### src/rtl/game_move_controller.sv
// Key-driven cursor, selection and move-request sequencer for the board datapath.
// Owns turn control: active player, per-turn move budget and turn timeout.
module game_move_controller #(
  parameter int BORAD_WIDTH = 10,
  parameter int MOVES_PER_TURN = 3,
  parameter int TURN_CYCLES = 100000000,
  localparam int CW = $clog2(BORAD_WIDTH)
) (
  input  logic          clk,
  input  logic          rst_n,
  input  logic          keyboard_locker,
  input  logic [2:0]    keyboard_data,
  output logic          move_req,
  input  logic          move_ack,
  input  logic          move_ok,
  output logic [CW-1:0] move_src_x,
  output logic [CW-1:0] move_src_y,
  output logic [1:0]    move_dir,
  output logic          move_half,
  output logic [CW-1:0] cursor_x,
  output logic [CW-1:0] cursor_y,
  output logic          selected,
  output logic          cur_player,
  output logic          turn_switch
);
  localparam int TW = $clog2(TURN_CYCLES);
  localparam logic [CW-1:0] MAXC = CW'(BORAD_WIDTH - 1);
  localparam logic [TW-1:0] TLAST = TW'(TURN_CYCLES - 1);
  localparam logic [3:0] MLAST = 4'(MOVES_PER_TURN);

  typedef enum logic [1:0] {
    S_CURSOR,
    S_SELECTED,
    S_WAIT_ACK
  } state_t;

  state_t state_q, state_d;
  logic [CW-1:0] cx_q, cx_d, cy_q, cy_d;
  logic [CW-1:0] sx_q, sx_d, sy_q, sy_d;
  logic [CW-1:0] srcx_q, srcx_d, srcy_q, srcy_d;
  logic [1:0] dir_q, dir_d;
  logic sel_q, sel_d, half_q, half_d;
  logic mhalf_q, mhalf_d;
  logic req_q, req_d, ply_q, ply_d;
  logic tsw_q, tsw_d, lock_q;
  logic [3:0] cnt_q, cnt_d;
  logic [TW-1:0] tmr_q, tmr_d;

  // {in_bounds, x, y} of one step from (x,y); clamps to the origin cell
  function automatic logic [2*CW:0] step(
    input logic [CW-1:0] x,
    input logic [CW-1:0] y,
    input logic [1:0] d
  );
    logic ok;
    logic [CW-1:0] nx, ny;
    ok = 1'b0;
    nx = x;
    ny = y;
    unique case (d)
      2'd0: begin ok = (y != '0); ny = y - CW'(1); end
      2'd1: begin ok = (y != MAXC); ny = y + CW'(1); end
      2'd2: begin ok = (x != '0); nx = x - CW'(1); end
      2'd3: begin ok = (x != MAXC); nx = x + CW'(1); end
    endcase
    if (!ok) begin
      nx = x;
      ny = y;
    end
    return {ok, nx, ny};
  endfunction

  logic ev, tmo, do_sw;
  logic k_dir, k_sel, k_half, k_end, k_cancel;
  logic [1:0] sdir;
  logic [2*CW:0] cstep, sstep;
  logic [3:0] cnt_inc;

  assign ev = keyboard_locker & ~lock_q;
  assign tmo = (tmr_q == TLAST);
  assign k_dir = ~keyboard_data[2];
  assign k_sel = (keyboard_data == 3'd4);
  assign k_half = (keyboard_data == 3'd5);
  assign k_end = (keyboard_data == 3'd6);
  assign k_cancel = (keyboard_data == 3'd7);
  assign sdir = (state_q == S_WAIT_ACK) ? dir_q : keyboard_data[1:0];
  assign cstep = step(cx_q, cy_q, keyboard_data[1:0]);
  assign sstep = step(sx_q, sy_q, sdir);
  assign cnt_inc = cnt_q + 4'd1;

  always_comb begin
    state_d = state_q;
    cx_d = cx_q;
    cy_d = cy_q;
    sx_d = sx_q;
    sy_d = sy_q;
    srcx_d = srcx_q;
    srcy_d = srcy_q;
    dir_d = dir_q;
    sel_d = sel_q;
    half_d = half_q;
    mhalf_d = mhalf_q;
    req_d = req_q;
    ply_d = ply_q;
    tsw_d = 1'b0;
    cnt_d = cnt_q;
    tmr_d = tmr_q;
    do_sw = 1'b0;
    unique case (state_q)
      S_CURSOR: begin
        tmr_d = tmr_q + TW'(1);
        if (tmo) begin
          do_sw = 1'b1;
        end else if (ev) begin
          unique case (1'b1)
            k_dir: begin
              if (cstep[2*CW]) begin
                cx_d = cstep[2*CW-1:CW];
                cy_d = cstep[CW-1:0];
              end
            end
            k_sel: begin
              sx_d = cx_q;
              sy_d = cy_q;
              sel_d = 1'b1;
              state_d = S_SELECTED;
            end
            k_half: half_d = ~half_q;
            k_end: do_sw = 1'b1;
            k_cancel: ;
          endcase
        end
      end
      S_SELECTED: begin
        tmr_d = tmr_q + TW'(1);
        if (tmo) begin
          do_sw = 1'b1;
        end else if (ev) begin
          unique case (1'b1)
            k_dir: begin
              if (sstep[2*CW]) begin
                req_d = 1'b1;
                srcx_d = sx_q;
                srcy_d = sy_q;
                dir_d = keyboard_data[1:0];
                mhalf_d = half_q;
                state_d = S_WAIT_ACK;
              end
            end
            k_sel, k_cancel: begin
              sel_d = 1'b0;
              state_d = S_CURSOR;
            end
            k_half: half_d = ~half_q;
            k_end: do_sw = 1'b1;
          endcase
        end
      end
      S_WAIT_ACK: begin
        // Timer frozen here; a due timeout lands on the ack cycle
        if (move_ack) begin
          req_d = 1'b0;
          state_d = S_SELECTED;
          if (move_ok) begin
            cx_d = sstep[2*CW-1:CW];
            cy_d = sstep[CW-1:0];
            sx_d = sstep[2*CW-1:CW];
            sy_d = sstep[CW-1:0];
            half_d = 1'b0;
            cnt_d = cnt_inc;
            if (cnt_inc == MLAST) do_sw = 1'b1;
          end
          if (tmo) do_sw = 1'b1;
        end
      end
      default: state_d = S_CURSOR;
    endcase
    if (do_sw) begin
      ply_d = ~ply_q;
      tsw_d = 1'b1;
      cnt_d = '0;
      tmr_d = '0;
      sel_d = 1'b0;
      half_d = 1'b0;
      state_d = S_CURSOR;
    end
  end

  always_ff @(posedge clk or negedge rst_n) begin
    if (!rst_n) begin
      state_q <= S_CURSOR;
      cx_q <= '0;
      cy_q <= '0;
      sx_q <= '0;
      sy_q <= '0;
      srcx_q <= '0;
      srcy_q <= '0;
      dir_q <= '0;
      sel_q <= 1'b0;
      half_q <= 1'b0;
      mhalf_q <= 1'b0;
      req_q <= 1'b0;
      ply_q <= 1'b0;
      tsw_q <= 1'b0;
      cnt_q <= '0;
      tmr_q <= '0;
      lock_q <= 1'b0;
    end else begin
      state_q <= state_d;
      cx_q <= cx_d;
      cy_q <= cy_d;
      sx_q <= sx_d;
      sy_q <= sy_d;
      srcx_q <= srcx_d;
      srcy_q <= srcy_d;
      dir_q <= dir_d;
      sel_q <= sel_d;
      half_q <= half_d;
      mhalf_q <= mhalf_d;
      req_q <= req_d;
      ply_q <= ply_d;
      tsw_q <= tsw_d;
      cnt_q <= cnt_d;
      tmr_q <= tmr_d;
      lock_q <= keyboard_locker;
    end
  end

  assign move_req = req_q;
  assign move_src_x = srcx_q;
  assign move_src_y = srcy_q;
  assign move_dir = dir_q;
  assign move_half = mhalf_q;
  assign cursor_x = cx_q;
  assign cursor_y = cy_q;
  assign selected = sel_q;
  assign cur_player = ply_q;
  assign turn_switch = tsw_q;
endmodule

### config.mk
export PLATFORM = ihp-sg13g2
export DESIGN_NAME = game_move_controller
export DESIGN_NICKNAME = d
export VERILOG_FILES = /design/src/rtl/game_move_controller.sv
export SDC_FILE = /design/constraint.sdc
export NUM_CORES = 1
export LEC_CHECK = 0
export BUFFER_PORTS_ARGS = -buffer_cell sg13g2_buf_4
export CORE_AREA = 18 18 133 136
export CTS_BUF_LIST = sg13g2_buf_4 sg13g2_buf_8 sg13g2_buf_16
export DETAILED_ROUTE_END_ITERATION = 16
export DIE_AREA = 0 0 151 154
export GPL_TIMING_DRIVEN = 0
export MAX_ROUTING_LAYER = Metal4
export PLACE_DENSITY = 0.89
export SLEW_MARGIN = 20
export SYNTH_ARGS = -nofsm -noshare
export SYNTH_HDL_FRONTEND = slang
export SYNTH_SLANG_ARGS = --single-unit
### constraint.sdc
create_clock -name clk -period 3.9 [get_ports clk]
set_input_delay 0.195 -clock clk [delete_from_list [all_inputs] [get_ports clk]]
set_output_delay 0.195 -clock clk [all_outputs]
set_load 0.1 [all_outputs]
# ---- Yosys cells after proc, flatten, opt, wreduce, memory -nomap -nowiden
# Cells that the tools add are included.
# Widths: inputs -> output; s select.
dict set report op_classes {
  add_sub_neg 10
  n_mux 77
  bitwise_logic 6
  n_eq_ne 44
  reduce_logical 26
}
# cell n
set ops {}
lappend ops {{$mux 4} 24}
lappend ops {{$pmux 4 s2} 8}
lappend ops {{$mux 27} 2}
lappend ops {{$add 27x1->27 const B} 1}
lappend ops {{$eq 27x27->1 const B} 1}
lappend ops {{$mux 1} 26}
lappend ops {{$ne 3x3->1 const B} 8}
lappend ops {{$ne 4x4->1 const B} 6}
lappend ops {{$reduce_and 8->1} 3}
lappend ops {{$ne 2x2->1 const B} 11}
lappend ops {{$add 4x1->4 const B} 5}
lappend ops {{$mux 2} 9}
lappend ops {{$reduce_and 6->1} 3}
lappend ops {{$reduce_bool 4->1} 4}
lappend ops {{$sub 4x1->4 const B} 4}
lappend ops {{$eq 3x3->1 const B} 4}
lappend ops {{$ne 3x1->1 const B} 4}
lappend ops {{$reduce_bool 2->1} 6}
lappend ops {{$eq 2x2->1 const B} 5}
lappend ops {{$pmux 1 s2} 4}
lappend ops {{$pmux 1 s4} 2}
lappend ops {{$reduce_and 7->1} 1}
lappend ops {{$eq 2x1->1 const B} 3}
lappend ops {{$logic_not 2->1} 3}
lappend ops {{other kinds (10)} 16}
dict set report word_totals {
  output_inout_bits 23
  reg_bits 66
  elab_cells 180
}

# ---- Logic depth before layout (Yosys ltp)
# Gate-level depths: netlist of run 1.
dict set report logic_depth {
  ltp_word 10
  ltp_mapped 11
}

# ---- Worst setup path before layout of run 1
# Ideal clock, no wire load.
dict set report synth_timing {
  path_type {register -> register}
  start {register dir_q[1] (netlist: move_dir[1])}
  end {register mhalf_q (netlist: move_half)}
  path_stages_with_launch 9
  t_required_ns 3.774
  setup_time_ns 0.126
  arrival_time_ns 1.613
  path_slack_ns 2.161
  period_less_slack_ns 1.739
  cell_sequence {dfrbpq_1 buf_1 inv_1 mux2_1 nor2_1 a22oi_1 nor4_2 buf_8 mux2_1}
}
dict set report synth_between {
  elab_chain_cells 4
  elab_cells_between_ends 7
  cone_classes {eq/ne: 3; mux: 2; reduce/logical: 2}
}
# item line
set synth_lines {}
lappend synth_lines {{from (decl)} 41} ;# logic [1:0] dir_q, dir_d;
lappend synth_lines {{from (signal assigned)} 216} ;# dir_q <= dir_d;
lappend synth_lines {{$mux 2 (*)} 86} ;# assign sdir = (state_q == S_WAIT_ACK) ? dir_q : keyboard_data[1:0];
lappend synth_lines {{$eq 2x2->1, or another cell as far along} 60} ;# unique case (d)
lappend synth_lines {{$pmux 1 s4 (*)} 60}
lappend synth_lines {{$reduce_and 5->1 (no line) (*)} -}
lappend synth_lines {{to (signal assigned)} 219} ;# mhalf_q <= mhalf_d;
lappend synth_lines {{to (decl)} 43} ;# logic mhalf_q, mhalf_d;
# Every way passes the cells marked *; elsewhere a longest branch is shown, timed or not.
# A chain may end at the register's enable or synchronous reset.

# ---- Worst setup path in the final report of run 1
dict set report layout_timing {
  start {register state_q[0]}
  end {register srcy_q[1] (netlist: move_src_y[1])}
}
dict set report layout_between {
  elab_chain_cells 5
  elab_cells_between_ends 9
  cone_classes {eq/ne: 5; mux: 2; reduce/logical: 2}
}
# item line
set layout_lines {}
lappend layout_lines {{from (decl)} 37} ;# state_t state_q, state_d;
lappend layout_lines {{from (signal assigned)} 209} ;# state_q <= state_d;
lappend layout_lines {{$eq 2x2->1} 86}
lappend layout_lines {{$mux 2} 86}
lappend layout_lines {{$eq 2x2->1, or another cell as far along} 60}
lappend layout_lines {{$pmux 1 s4} 60}
lappend layout_lines {{$reduce_and 5->1 (no line) (*)} -}
lappend layout_lines {{to (signal assigned)} 215} ;# srcy_q <= srcy_d;
lappend layout_lines {{to (decl)} 40} ;# logic [CW-1:0] srcx_q, srcx_d, srcy_q, srcy_d;
# Marks and branches as above.

==> impl_metrics.prom, run 1 <==
# TYPE chip_impl_metric gauge
chip_impl_info{name="status",value="finished with violations"} 1
chip_impl_info{name="failed_checks",value="max-fanout violations"} 1
chip_impl_info{name="grt_busiest_layer",value="Metal2"} 1
chip_impl_info{name="synth_top_flop_cell",value="sg13g2_dfrbpq_1"} 1
chip_impl_info{name="cp_cell_sequence",value="buf_8, nor2b_2, buf_8, buf_8, buf_1, mux2_1, nor2_1, a22oi_1, nor4_2, buf_8, buf_1, mux2_1"} 1
chip_impl_info{name="clockRootBuffer",value="sg13g2_buf_4"} 1
chip_impl_metric{name="std_cell_rows",unit=""} 30
chip_impl_metric{name="worst_skew_pair_latency",unit="ns"} 0.46
chip_impl_metric{name="cts_hold_buffers",unit=""} 3
chip_impl_metric{name="setup-violations-final",unit=""} 0
chip_impl_metric{name="critPathBufInv",unit=""} 6
chip_impl_metric{name="route.final.wire_length",unit="mm"} 15.2
chip_impl_metric{name="levels_on_crit_path",unit=""} 12
chip_impl_metric{name="powerDensity",unit="mW/mm²"} 374
chip_impl_metric{name="metal2_usage",unit=""} 0.255
chip_impl_info{name="path_delay_family",value="buffers and inverters"} 1
chip_impl_metric{name="pin_count",unit=""} 31
chip_impl_metric{name="synthDistinctLibCells",unit=""} 33
chip_impl_metric{name="fin_crit_sh",unit=""} 0.601
chip_impl_info{name="min-delay-path-class",value="in -> reg"} 1
chip_impl_info{name="worstReg2RegEnd",value="move_src_y[1]"} 1
chip_impl_info{name="timing.setup.critical_path_class",value="reg -> reg"} 1
chip_impl_metric{name="crit_fanout",unit=""} 8
chip_impl_metric{name="route.detailed.vias_per_inst",unit=""} 6.83
chip_impl_metric{name="total_inserted_antenna_cells",unit=""} 0
chip_impl_metric{name="post_synthesis_cell_area",unit="mm²"} 0.00744
chip_impl_info{name="timing.hold.worst_endpoint",value="half_q"} 1
chip_impl_metric{name="report.final.hold_viol_count",unit=""} 0
chip_impl_metric{name="cts.htree.levels",unit=""} 4
chip_impl_metric{name="numCtsBuffers",unit=""} 17
chip_impl_metric{name="syn_avg_cell_area",unit="µm²"} 15.3
chip_impl_info{name="worstHoldStart",value="move_ok"} 1
chip_impl_info{name="critical-path-slowest-cell",value="sg13g2_nor4_2"} 1
chip_impl_metric{name="fmax",unit="MHz"} 427
chip_impl_metric{name="worst_slew_margin_rel",unit=""} 0.814
chip_impl_metric{name="preCtsSetupSlack",unit="ns"} 1.59
chip_impl_metric{name="synth_top_area_share",unit=""} 0.435
chip_impl_info{name="startpoint_class",value="flop"} 1
chip_impl_metric{name="antenna_left",unit=""} 0
chip_impl_metric{name="hold_depth",unit=""} 4
chip_impl_metric{name="drv_cap",unit=""} 0
chip_impl_metric{name="fin_nets",unit=""} 574
chip_impl_metric{name="portBuffers",unit=""} 28
chip_impl_metric{name="transition_time_at_the_pin_with_the_least_slew_margin",unit="ns"} 0.465
chip_impl_metric{name="clk_pin_slew",unit="ns"} 0.04
chip_impl_info{name="r2r_start",value="state_q[0]"} 1
chip_impl_metric{name="area_delta_synth_final",unit="%"} 20.1
chip_impl_metric{name="aggregate_global_route_resource_usage",unit=""} 0.127
chip_impl_metric{name="synth_seq_area_share",unit=""} 0.435
chip_impl_metric{name="cts_setup_buffers",unit=""} 0
chip_impl_metric{name="report.final.slew_viol_count",unit=""} 0
chip_impl_info{name="critical-path-top-cell-by-count",value="sg13g2_buf_8"} 1
chip_impl_metric{name="detail_route.first_pass.iterations",unit=""} 5
chip_impl_metric{name="worst_ir_drop_vdd",unit="µV"} 4530
chip_impl_metric{name="syn_nets",unit=""} 493
chip_impl_metric{name="grt.metal3_usage",unit=""} 0.123
chip_impl_metric{name="floorplan_core_area",unit="mm²"} 0.0130
chip_impl_metric{name="chipHeight",unit="µm"} 154
chip_impl_metric{name="first_global_vias",unit=""} 3770
chip_impl_metric{name="finalWorstPathRequiredPeriod",unit="ns"} 2.34
chip_impl_metric{name="required",unit="ns"} 4.24
chip_impl_metric{name="dp.final_hpwl",unit="mm"} 11.2
chip_impl_metric{name="setup_clock_skew_after_layout",unit="ns"} 0.00475
chip_impl_metric{name="totalNegativeSetupSlack",unit="ns"} 0
chip_impl_info{name="crit_path_end_kind",value="flop"} 1
chip_impl_metric{name="number_of_cells_on_the_worst_reg_to_reg_path",unit=""} 12
chip_impl_metric{name="post_synth_inst_count",unit=""} 485
chip_impl_metric{name="initialDrtViolationCount",unit=""} 341
chip_impl_metric{name="final_wtd_congestion",unit=""} 0.550
chip_impl_metric{name="grt_util_metal4",unit=""} 0.00346
chip_impl_metric{name="tapCellCount",unit=""} 0
chip_impl_info{name="synth_commonest_cells",value="sg13g2_dfrbpq_1, sg13g2_nor2_1, sg13g2_o21ai_1"} 1
chip_impl_metric{name="cts_buffer_depth",unit=""} 2
chip_impl_metric{name="die_area",unit="mm²"} 0.0233
chip_impl_metric{name="initial_utilization",unit=""} 0.572
chip_impl_info{name="grt_setup_unrepaired",value="no"} 1
chip_impl_metric{name="slowest_delay",unit="ns"} 0.43
chip_impl_metric{name="die_w",unit="µm"} 151
chip_impl_metric{name="fraction_of_final_layout_cells_with_drive_strength_greater_than_1",unit=""} 0.118
chip_impl_metric{name="yosysWarningCount",unit=""} 1
chip_impl_info{name="synth_top_area_cell",value="sg13g2_dfrbpq_1"} 1
chip_impl_metric{name="vias",unit=""} 3948
chip_impl_metric{name="cts-resized-gates",unit=""} 0
chip_impl_metric{name="globalRoute.totalOverflow",unit=""} 0
chip_impl_metric{name="drt-wirelength-per-cell",unit="µm"} 26.2
chip_impl_info{name="yosys.cell_count.top_type",value="sg13g2_dfrbpq_1"} 1
chip_impl_metric{name="cts_sinks",unit=""} 66
chip_impl_info{name="clock_tree_from_tritoncts",value="built"} 1
chip_impl_metric{name="grt_max_degree",unit=""} 17
chip_impl_metric{name="finalWorstSetupSlack",unit="ns"} 1.56
chip_impl_metric{name="power.static_leakage",unit="µW"} 0.328
chip_impl_metric{name="ys_seq_elements",unit=""} 66
chip_impl_metric{name="r2r_setup_slack",unit="ns"} 1.56
chip_impl_metric{name="drv_fanout",unit=""} 1
chip_impl_info{name="synthTopCellsByArea",value="sg13g2_dfrbpq_1, sg13g2_o21ai_1, sg13g2_nor2_1, sg13g2_mux2_1, sg13g2_nand2_1"} 1
chip_impl_metric{name="antenna_found_initial",unit=""} 0
chip_impl_metric{name="crit_path_arrival_time",unit="ns"} 2.68
chip_impl_metric{name="grt_pass1_wl",unit="mm"} 24.3
chip_impl_metric{name="post-route-drc-count",unit=""} 0
state kept, by name, summed over array words and instances, names as in the netlist, 2 cells and up:
name        cells
tmr_q          27
cnt_q           4
cursor_x        4
cursor_y        4
move_src_x      4
move_src_y      4
sx_q            4
sy_q            4
move_dir        2
state_q         2
cells in the final DEF (no fill, tap or decap), types with 11 or more instances in the layout:
cell / Yosys / layout
sg13g2_nand2_1: 41 / 41
sg13g2_inv_1: 18 / 32
sg13g2_buf_4: 1 / 30
sg13g2_buf_1: 18 / 49
sg13g2_o21ai_1: 49 / 49
sg13g2_nand4_1: 16 / 16
sg13g2_a21oi_1: 25 / 25
sg13g2_dfrbpq_1: 66 / 66
sg13g2_nor2_1: 60 / 60
sg13g2_a22oi_1: 11 / 11
sg13g2_xnor2_1: 15 / 15
sg13g2_nor3_1: 17 / 17
sg13g2_buf_16: 0 / 16
sg13g2_mux2_1: 20 / 20
sg13g2_xor2_1: 19 / 19
sg13g2_and2_1: 11 / 11
sg13g2_nand3_1: 26 / 26
how the worst max path moves through the flow:
stage,to,from
after global routing,move_src_y[1],state_q[0]
final,move_src_y[1],state_q[0]
after detailed placement,move_src_y[1],state_q[0]
after floorplan,move_half,move_dir[1]
after global placement,move_half,state_q[0]
after CTS,move_half,state_q[0]
power by group:
group	switching (µW)	internal [µW]
Sequential	108	1180
Clock	253	637
Combinational	773	387
Total	1130	2200
area by class of cell:
class / instances / area [µm²]
sequential: 66 / 3230
clock buffer: 17 / 740
fill: 574 / 4080
clock inverter: 14 / 76.2
multi-input combinational: 365 / 3710
buffer: 36 / 401
timing repair buffer: 62 / 680
inverter: 18 / 98.0
per-layer routing:
| layer | vias to the layer above | wire length, µm |
|---|---|---|
| Metal5 | - | 0 |
| Metal4 | 0 | 1190 |
| Metal3 | 211 | 5860 |
| Metal2 | 1830 | 8120 |
| Metal1 | 1907 | - |
tightest hold or removal path, cell delays in order:
cell,delay [ns]
sg13g2_buf_4,0.08
sg13g2_o21ai_1,0.08
sg13g2_nand3_1,0.06
sg13g2_o21ai_1,0.05
kinds of logic after synthesis:
group | after synthesis | synth area share
compound gates | 93 | 0.120
xor+xnor | 34 | 0.0664
buf+inv | 54 | 0.0671
flops | 66 | 0.435
mux | 20 | 0.0488
simple gates | 218 | 0.263
metrics by stage:
stage,cells,util,power [µW],hold slack [ns],instance area [µm²]
floorplan,485,-,2120,0.227,7440
global placement,513,0.603,2370,0.270,7840
detailed placement,544,0.620,2440,0.273,8070
CTS,578,0.687,3340,0.0143,8930
global route,578,0.687,3470,0.0194,8930
finish,578,0.687,3340,0.0388,8930
No activity file was read; power rests on OpenSTA's default activity.
==> inputs of run 2 (changes only) <==
--- a/config.mk
+++ b/config.mk
@@ -5,14 +5,15 @@
 export SDC_FILE = /design/constraint.sdc
 export NUM_CORES = 1
 export LEC_CHECK = 0
+export ABC_AREA = 1
 export BUFFER_PORTS_ARGS = -buffer_cell sg13g2_buf_4
-export CORE_AREA = 18 18 133 136
+export CORE_AREA = 18 18 130 133
 export CTS_BUF_LIST = sg13g2_buf_4 sg13g2_buf_8 sg13g2_buf_16
 export DETAILED_ROUTE_END_ITERATION = 16
-export DIE_AREA = 0 0 151 154
+export DIE_AREA = 0 0 148 151
 export GPL_TIMING_DRIVEN = 0
 export MAX_ROUTING_LAYER = Metal4
-export PLACE_DENSITY = 0.89
+export PLACE_DENSITY = 0.91
 export SLEW_MARGIN = 20
 export SYNTH_ARGS = -nofsm -noshare
 export SYNTH_HDL_FRONTEND = slang
==> constraint.sdc (replaced) <==
create_clock -name clk -period 2.38 [get_ports clk]
set_input_delay 0.119 -clock clk [delete_from_list [all_inputs] [get_ports clk]]
set_output_delay 0.119 -clock clk [all_outputs]
set_load 0.1 [all_outputs]
==> run 2 against run 1 <==
The flow still finishes with violations (max-fanout violations); via count down 2.8%; sequential share of layout area is 1.4 points higher; synthesized area fell by 4.0%; clock power up 64%; combinational power is 46% higher; register-to-register slack lost 1.2 ns; clock skew grew 0.0025 ns; largest power group unchanged; highest routed layer unchanged.
==> impl_metrics.prom, run 2 <==
# TYPE chip_impl_metric gauge
chip_impl_metric{name="initialDrtViolationCount",unit=""} 423
chip_impl_metric{name="powerDensity",unit="mW/mm²"} 620
chip_impl_metric{name="worst_skew_pair_latency",unit="ns"} 0.46
chip_impl_metric{name="placedInstanceArea",unit="mm²"} 0.00771
chip_impl_metric{name="synthDistinctLibCells",unit=""} 30
chip_impl_metric{name="route.final.wire_length",unit="mm"} 14.2
chip_impl_metric{name="drt-wirelength-per-cell",unit="µm"} 23.2
chip_impl_metric{name="portBuffers",unit=""} 28
chip_impl_metric{name="report.final.hold_viol_count",unit=""} 0
chip_impl_metric{name="chipHeight",unit="µm"} 151
chip_impl_metric{name="pin_count",unit=""} 31
chip_impl_metric{name="crit_path_arrival_time",unit="ns"} 2.30
chip_impl_info{name="clockRootBuffer",value="sg13g2_buf_4"} 1
chip_impl_metric{name="area_delta_synth_final",unit="%"} 20.5
chip_impl_metric{name="grt_pass1_wl",unit="mm"} 23.1
chip_impl_metric{name="route.detailed.vias_per_inst",unit=""} 6.28
chip_impl_info{name="layout.cells.most_common",value="sg13g2_nand2_1"} 1
chip_impl_info{name="r2r_start",value="state_q[1]"} 1
chip_impl_metric{name="ys_seq_elements",unit=""} 66
chip_impl_metric{name="totalNegativeSetupSlack",unit="ns"} 0
chip_impl_metric{name="post-route-drc-count",unit=""} 0
chip_impl_metric{name="cts_buffer_depth",unit=""} 2
chip_impl_info{name="mostFrequentLayoutCells",value="sg13g2_nand2_1, sg13g2_inv_1, sg13g2_nor2_1, sg13g2_dfrbpq_1, sg13g2_a21oi_1"} 1
chip_impl_info{name="startpoint_class",value="flop"} 1
chip_impl_info{name="synth_top_area_cell",value="sg13g2_dfrbpq_1"} 1
chip_impl_metric{name="grt_max_degree",unit=""} 17
chip_impl_metric{name="fin_hold_ws",unit="ns"} 0.0268
chip_impl_metric{name="drv_cap",unit=""} 0
chip_impl_info{name="grt_setup_unrepaired",value="no"} 1
chip_impl_metric{name="finalWorstPathRequiredPeriod",unit="ns"} 1.98
chip_impl_metric{name="std_cell_rows",unit=""} 30
chip_impl_metric{name="cts-resized-gates",unit=""} 0
chip_impl_metric{name="aggregate_global_route_resource_usage",unit=""} 0.128
chip_impl_metric{name="synthSimpleGateAreaFrac",unit=""} 0.317
chip_impl_metric{name="required",unit="ns"} 2.70
chip_impl_metric{name="detail_route.first_pass.iterations",unit=""} 6
chip_impl_metric{name="antenna_left",unit=""} 0
chip_impl_metric{name="setup-violations-final",unit=""} 0
chip_impl_metric{name="vias",unit=""} 3838
chip_impl_metric{name="design_area",unit="mm²"} 0.00861
chip_impl_metric{name="synth.mux.area_fraction",unit=""} 0
chip_impl_metric{name="first_global_vias",unit=""} 3653
chip_impl_info{name="crit_path_end_kind",value="flop"} 1
chip_impl_metric{name="total_inserted_antenna_cells",unit=""} 0
chip_impl_metric{name="numCtsBuffers",unit=""} 17
chip_impl_info{name="yosys.cell_count.top_type",value="sg13g2_nand2_1"} 1
chip_impl_info{name="timing.setup.critical_path_class",value="reg -> reg"} 1
chip_impl_metric{name="syn_avg_cell_area",unit="µm²"} 13.6
chip_impl_metric{name="post_synthesis_cell_area",unit="mm²"} 0.00714
chip_impl_metric{name="post_synth_inst_count",unit=""} 525
chip_impl_metric{name="synth_top_area_share",unit=""} 0.453
chip_impl_metric{name="cts_hold_buffers",unit=""} 5
chip_impl_metric{name="cts.htree.levels",unit=""} 4
chip_impl_metric{name="dp.final_hpwl",unit="mm"} 10.7
chip_impl_info{name="min-delay-path-class",value="in -> reg"} 1
chip_impl_metric{name="fmax",unit="MHz"} 505
chip_impl_metric{name="die_area",unit="mm²"} 0.0223
chip_impl_metric{name="fraction_of_final_layout_cells_with_drive_strength_greater_than_1",unit=""} 0.139
chip_impl_metric{name="floorplan_core_area",unit="mm²"} 0.0126
chip_impl_metric{name="fin_nets",unit=""} 607
chip_impl_info{name="clock_tree_from_tritoncts",value="built"} 1
chip_impl_metric{name="cts_sinks",unit=""} 66
chip_impl_metric{name="layout.core_utilization",unit=""} 0.681
chip_impl_metric{name="worst_slew_margin_rel",unit=""} 0.869
chip_impl_metric{name="flip_flop_count_of_the_largest_register_all_copies_and_words_added",unit=""} 27
chip_impl_info{name="synthTopCellsByArea",value="sg13g2_dfrbpq_1, sg13g2_nand2_1, sg13g2_nor2_1, sg13g2_a21oi_1, sg13g2_nand3_1"} 1
chip_impl_metric{name="clk_pin_slew",unit="ns"} 0.04
chip_impl_metric{name="power.static_leakage",unit="µW"} 0.322
chip_impl_info{name="synth_comb_area_leader",value="simple AND/OR/NAND/NOR gates"} 1
chip_impl_metric{name="worst_ir_drop_vdd",unit="µV"} 11500
chip_impl_metric{name="transition_time_at_the_pin_with_the_least_slew_margin",unit="ns"} 0.329
chip_impl_info{name="synth_commonest_cells",value="sg13g2_nand2_1, sg13g2_nor2_1, sg13g2_dfrbpq_1"} 1
chip_impl_metric{name="yosys.area_share.xor_xnor",unit=""} 0.0264
chip_impl_metric{name="antenna_found_initial",unit=""} 0
chip_impl_metric{name="globalRoute.totalOverflow",unit=""} 0
chip_impl_metric{name="crit_fanout",unit=""} 8
chip_impl_info{name="largest_register",value="tmr_q"} 1
chip_impl_info{name="source_of_the_critical_timing_path",value="state_q[1]"} 1
chip_impl_metric{name="drv_fanout",unit=""} 1
chip_impl_metric{name="synth-compound-area-share",unit=""} 0.114
chip_impl_metric{name="tapCellCount",unit=""} 0
chip_impl_metric{name="synth_seq_area_share",unit=""} 0.453
chip_impl_metric{name="setup_clock_skew_after_layout",unit="ns"} 0.00722
chip_impl_metric{name="syn_nets",unit=""} 533
chip_impl_info{name="status",value="finished with violations"} 1
chip_impl_info{name="worstHoldStart",value="keyboard_data[2]"} 1
chip_impl_metric{name="die_w",unit="µm"} 148
chip_impl_metric{name="initial_utilization",unit=""} 0.566
chip_impl_metric{name="fillers",unit=""} 574
chip_impl_metric{name="final_wtd_congestion",unit=""} 0.613
chip_impl_metric{name="cts_setup_buffers",unit=""} 0
chip_impl_metric{name="fin_crit_sh",unit=""} 0.833
chip_impl_info{name="synth_top_flop_cell",value="sg13g2_dfrbpq_1"} 1
chip_impl_info{name="failed_checks",value="max-fanout violations"} 1
chip_impl_metric{name="report.final.slew_viol_count",unit=""} 0
chip_impl_metric{name="yosysWarningCount",unit=""} 1
[run 2: kinds of logic (layout without fill, tap and decap cells)]
| family | count (synthesis) | after routing |
|---|---|---|
| XOR/XNOR | 13 | 13 |
| AO/OA/AOI/OAI | 89 | 89 |
| buffers and inverters | 85 | 171 |
| flip-flops | 66 | 66 |
| AND/OR/NAND/NOR | 272 | 272 |
[run 2: cell type report]
| cell class | count | area (µm²) | area share |
|---|---|---|---|
| flip-flops and latches | 66 | 3230 | 0.376 |
| multi-input cells | 374 | 3270 | 0.380 |
| inverters | 65 | 386 | 0.0449 |
| repair buffers | 55 | 648 | 0.0753 |
| clock buffers | 17 | 740 | 0.0860 |
| clock inverters | 14 | 76.2 | 0.00886 |
| plain buffers | 20 | 254 | 0.0295 |
[run 2: final timing paths]
path / cells past startpoint / slack, ns / endpoint
setup reg to reg: 16 / 0.40 / move_src_x[3]
hold / removal: 6 / 0.03 / state_q[0]
min in group asynchronous: 3 / 0.36 / tmr_q[6]
hold reg to reg: 2 / 0.29 / move_src_y[2]
setup / recovery: 16 / 0.40 / move_src_x[3]
max in group asynchronous: 5 / 1.42 / tmr_q[14]
[run 2: critical path, stage by stage, from the launching register on]
cell and delay, ns:
sg13g2_dfrbpq_1 0.19, sg13g2_buf_8 0.09, sg13g2_inv_8 0.03, sg13g2_nor2_2 0.09
sg13g2_buf_8 0.10, sg13g2_buf_1 0.17, sg13g2_o21ai_1 0.19, sg13g2_nand3_1 0.07
sg13g2_nand2_1 0.07, sg13g2_nand2_2 0.05, sg13g2_nand2_1 0.10, sg13g2_nor2_2 0.08
sg13g2_nand4_1 0.12, sg13g2_buf_4 0.14, sg13g2_buf_8 0.08, sg13g2_buf_1 0.14
sg13g2_o21ai_1 0.12
[run 2: routing by layer]
| metal | routed length [µm] | track usage | up-vias |
|---|---|---|---|
| Metal4 | 974 | 0.00256 | 0 |
| Metal1 | - | - | 1912 |
| Metal2 | 7380 | 0.252 | 1721 |
| Metal5 | 0 | - | - |
| Metal3 | 5800 | 0.130 | 205 |
[run 2: through the flow]
step,std cells,setup WS (ns),total power (µW)
detailed placement,575,0.460,3860
global route,611,0.225,5560
global placement,553,0.849,3780
finish,611,0.398,5330
CTS,611,0.408,5350
floorplan,525,0.891,3400
[run 2: power by group]
| part | internal, µW | switching [µW] | total [µW] |
|---|---|---|---|
| logic | 521 | 1170 | 1690 |
| clock network | 1040 | 420 | 1460 |
| registers | 1980 | 198 | 2180 |
==> inputs of run 3 (changes only) <==
--- a/config.mk
+++ b/config.mk
@@ -5,15 +5,15 @@
 export SDC_FILE = /design/constraint.sdc
 export NUM_CORES = 1
 export LEC_CHECK = 0
-export ABC_AREA = 1
+export ABC_AREA = 0
 export BUFFER_PORTS_ARGS = -buffer_cell sg13g2_buf_4
-export CORE_AREA = 18 18 130 133
+export CORE_AREA = 18 18 136 139
 export CTS_BUF_LIST = sg13g2_buf_4 sg13g2_buf_8 sg13g2_buf_16
 export DETAILED_ROUTE_END_ITERATION = 16
-export DIE_AREA = 0 0 148 151
+export DIE_AREA = 0 0 154 157
 export GPL_TIMING_DRIVEN = 0
 export MAX_ROUTING_LAYER = Metal4
-export PLACE_DENSITY = 0.91
+export PLACE_DENSITY = 0.89
 export SLEW_MARGIN = 20
 export SYNTH_ARGS = -nofsm -noshare
 export SYNTH_HDL_FRONTEND = slang
==> constraint.sdc (replaced) <==
create_clock -name clk -period 1.6 [get_ports clk]
set_input_delay 0.08 -clock clk [delete_from_list [all_inputs] [get_ports clk]]
set_output_delay 0.08 -clock clk [all_outputs]
set_load 0.1 [all_outputs]
==> run 3 against run 2 <==
The run ends with max-fanout violations, negative setup slack unresolved; final cell count increased by 3.6%; largest power group unchanged; sequential share of layout area decreased by 4.0 points; sequential power grew 45%; critical path depth is 7 lower; fmax grew 22%; register-to-register slack lost 0.43 ns; utilization grew 2.1 points; highest routed layer unchanged; critical path type unchanged; clock power rose by 51%.
==> impl_metrics.prom, run 3 (synthesis gave the netlist of run 1 again) <==
# TYPE chip_impl_metric gauge
chip_impl_info{name="clockRootBuffer",value="sg13g2_buf_4"} 1
chip_impl_metric{name="dp.final_hpwl",unit="mm"} 11.3
chip_impl_metric{name="total_inserted_antenna_cells",unit=""} 0
chip_impl_metric{name="r2r_setup_slack",unit="ns"} -0.03
chip_impl_info{name="r2r_start",value="tmr_q[17]"} 1
chip_impl_metric{name="area_delta_synth_final",unit="%"} 30.2
chip_impl_metric{name="metal4_wirelength",unit="mm"} 1.68
chip_impl_metric{name="flip_flop_count_of_the_largest_register_all_copies_and_words_added",unit=""} 27
chip_impl_metric{name="report.final.hold_viol_count",unit=""} 0
chip_impl_metric{name="antenna_found_initial",unit=""} 0
chip_impl_metric{name="area.sequential",unit="mm²"} 0.00325
chip_impl_metric{name="setup_clock_skew_after_layout",unit="ns"} 0.00609
chip_impl_metric{name="required",unit="ns"} 1.95
chip_impl_info{name="critical-path-slowest-cell",value="sg13g2_dfrbpq_1"} 1
chip_impl_info{name="path_delay_family",value="simple AND/OR/NAND/NOR gates"} 1
chip_impl_info{name="largest_register",value="tmr_q"} 1
chip_impl_metric{name="finalWorstSetupSlack",unit="ns"} -0.0304
chip_impl_info{name="startpoint_class",value="flop"} 1
chip_impl_info{name="failed_checks",value="max-fanout violations, negative setup slack"} 1
chip_impl_info{name="timing.hold.worst_endpoint",value="half_q"} 1
chip_impl_metric{name="cts_sinks",unit=""} 66
chip_impl_metric{name="fmax",unit="MHz"} 613
chip_impl_metric{name="drt-wirelength-per-cell",unit="µm"} 27.6
chip_impl_metric{name="worst_ir_drop_vdd",unit="µV"} 12600
chip_impl_metric{name="fillers",unit=""} 548
chip_impl_metric{name="route.detailed.vias_per_inst",unit=""} 6.84
chip_impl_metric{name="worst_slew_margin_rel",unit=""} 0.863
chip_impl_info{name="crit_path_end_kind",value="flop"} 1
chip_impl_metric{name="floorplan_core_area",unit="mm²"} 0.0138
chip_impl_metric{name="placedInstanceArea",unit="mm²"} 0.00808
chip_impl_metric{name="aggregate_global_route_resource_usage",unit=""} 0.136
chip_impl_metric{name="hold_depth",unit=""} 4
chip_impl_metric{name="post-route-drc-count",unit=""} 0
chip_impl_metric{name="fin_crit_sh",unit=""} 1.02
chip_impl_metric{name="crit_path_arrival_time",unit="ns"} 1.98
chip_impl_metric{name="die_w",unit="µm"} 154
chip_impl_metric{name="initial_utilization",unit=""} 0.540
chip_impl_metric{name="drv_cap",unit=""} 0
chip_impl_metric{name="crit_fanout",unit=""} 5
chip_impl_metric{name="power.static_leakage",unit="µW"} 0.352
chip_impl_metric{name="initialDrtViolationCount",unit=""} 460
chip_impl_metric{name="area_used_by_multi_input_combinational_logic",unit="mm²"} 0.00377
chip_impl_info{name="grt_setup_unrepaired",value="yes"} 1
chip_impl_metric{name="route.layer.metal2.wl",unit="mm"} 9.20
chip_impl_metric{name="grt_max_degree",unit=""} 17
chip_impl_metric{name="clk_pin_slew",unit="ns"} 0.04
chip_impl_metric{name="metal3RoutedLength",unit="mm"} 6.57
chip_impl_metric{name="worst_skew_pair_latency",unit="ns"} 0.47
chip_impl_metric{name="pin_count",unit=""} 31
chip_impl_metric{name="grt_pass1_wl",unit="mm"} 26.3
chip_impl_metric{name="cts_buffer_depth",unit=""} 2
chip_impl_metric{name="final_wtd_congestion",unit=""} 0.593
chip_impl_metric{name="tapCellCount",unit=""} 0
chip_impl_metric{name="numCtsBuffers",unit=""} 17
chip_impl_metric{name="critPathBufInv",unit=""} 2
chip_impl_metric{name="finalWorstPathRequiredPeriod",unit="ns"} 1.63
chip_impl_info{name="layout.cells.most_common",value="sg13g2_buf_1"} 1
chip_impl_info{name="cp_cell_sequence",value="nor4_2, and4_1, nand4_1, nand2_2, buf_8, buf_8, nand4_1, xor2_1, nor2_1"} 1
chip_impl_metric{name="slowest_delay",unit="ns"} 0.24
chip_impl_metric{name="die_area",unit="mm²"} 0.0242
chip_impl_metric{name="route.final.wire_length",unit="mm"} 17.4
chip_impl_metric{name="fin_nets",unit=""} 628
chip_impl_metric{name="report.final.slew_viol_count",unit=""} 0
chip_impl_info{name="clock_tree_from_tritoncts",value="built"} 1
chip_impl_metric{name="transition_time_at_the_pin_with_the_least_slew_margin",unit="ns"} 0.344
chip_impl_metric{name="detail_route.first_pass.iterations",unit=""} 4
chip_impl_metric{name="number_of_cells_on_the_worst_reg_to_reg_path",unit=""} 9
chip_impl_metric{name="cts.htree.levels",unit=""} 4
chip_impl_metric{name="fraction_of_final_layout_cells_with_drive_strength_greater_than_1",unit=""} 0.180
chip_impl_metric{name="globalRoute.totalOverflow",unit=""} 0
chip_impl_info{name="worstReg2RegEnd",value="tmr_q[3]"} 1
chip_impl_metric{name="preCtsSetupSlack",unit="ns"} -0.713
chip_impl_metric{name="first_global_vias",unit=""} 3981
chip_impl_metric{name="std_cell_rows",unit=""} 31
chip_impl_info{name="worstHoldStart",value="keyboard_data[2]"} 1
chip_impl_metric{name="levels_on_crit_path",unit=""} 9
chip_impl_metric{name="vias",unit=""} 4331
chip_impl_info{name="timing.setup.critical_path_class",value="reg -> reg"} 1
chip_impl_metric{name="setup-violations-final",unit=""} 11
chip_impl_info{name="min-delay-path-class",value="in -> reg"} 1
chip_impl_metric{name="powerDensity",unit="mW/mm²"} 872
chip_impl_metric{name="design_area",unit="mm²"} 0.00968
chip_impl_metric{name="antenna_left",unit=""} 0
chip_impl_metric{name="drv_fanout",unit=""} 1
chip_impl_metric{name="chipHeight",unit="µm"} 157
chip_impl_info{name="mostFrequentLayoutCells",value="sg13g2_buf_1, sg13g2_nor2_1, sg13g2_dfrbpq_1, sg13g2_o21ai_1, sg13g2_nand2_1"} 1
chip_impl_info{name="status",value="finished with violations"} 1
chip_impl_metric{name="portBuffers",unit=""} 28
[run 3: final cells by class]
class / instances / area share
Buffer: 33 / 0.0407
Clock buffer: 17 / 0.0765
Clock inverter: 15 / 0.00843
Inverter: 18 / 0.0103
Multi-Input combinational cell: 365 / 0.389
Sequential cell: 66 / 0.336
Timing Repair Buffer: 119 / 0.139
[run 3: power by group]
| part | switching [µW] | internal, µW | total (µW) |
|---|---|---|---|
| Combinational | 1980 | 1090 | 3080 |
| Sequential | 267 | 2890 | 3160 |
| Clock | 648 | 1560 | 2210 |
| Total | 2900 | 5540 | 8440 |
[run 3: how the worst max path moves through the flow]
| stage | from | endpoint | slack (ns) |
|---|---|---|---|
| global placement | state_q[0] | move_half | -0.17 |
| CTS | state_q[0] | move_half | 0.0008 |
| floorplan | move_dir[1] | move_half | 0.02 |
| finish | tmr_q[17] | tmr_q[3] | -0.03 |
| global route | tmr_q[17] | tmr_q[3] | -0.12 |
| detailed placement | state_q[0] | move_src_y[0] | -0.71 |
[run 3: layer usage]
layer / vias up / GRT usage / share of wire
Metal1: 2016 / - / -
Metal3: 317 / 0.127 / 0.38
Metal5: - / - / 0
Metal4: 0 / 0.0105 / 0.096
Metal2: 1998 / 0.273 / 0.53
[run 3: timing repair]
item / CTS / global route
gates resized for setup: 25 / 34
setup buffers: 27 / 29
hold buffers: 6 / 0
pin swaps: 8 / 24
endpoints found under the setup margin: 53 / 48
hold endpoints to repair: 10 / 0
[run 3: stage by stage]
stage | total power, µW | setup TNS, ns | instances | util | hold slack [ns]
floorplan | 5190 | 0 | 485 | - | 0.112
global placement | 5800 | -1.32 | 513 | 0.570 | 0.186
detailed placement | 5950 | -11.44 | 545 | 0.587 | 0.188
CTS | 8270 | 0 | 609 | 0.678 | 0.0495
global route | 8780 | -1.71 | 633 | 0.702 | 0.0653
finish | 8440 | -0.121 | 633 | 0.702 | 0.0752
[run 3: worst register-to-register path, stage by stage, from the launching register on]
cell and delay (ns):
sg13g2_dfrbpq_1 0.24, sg13g2_nor4_2 0.23, sg13g2_and4_1 0.23, sg13g2_nand4_1 0.19, sg13g2_nand2_2 0.11, sg13g2_buf_8 0.11
sg13g2_buf_8 0.07, sg13g2_nand4_1 0.13, sg13g2_xor2_1 0.14, sg13g2_nor2_1 0.06
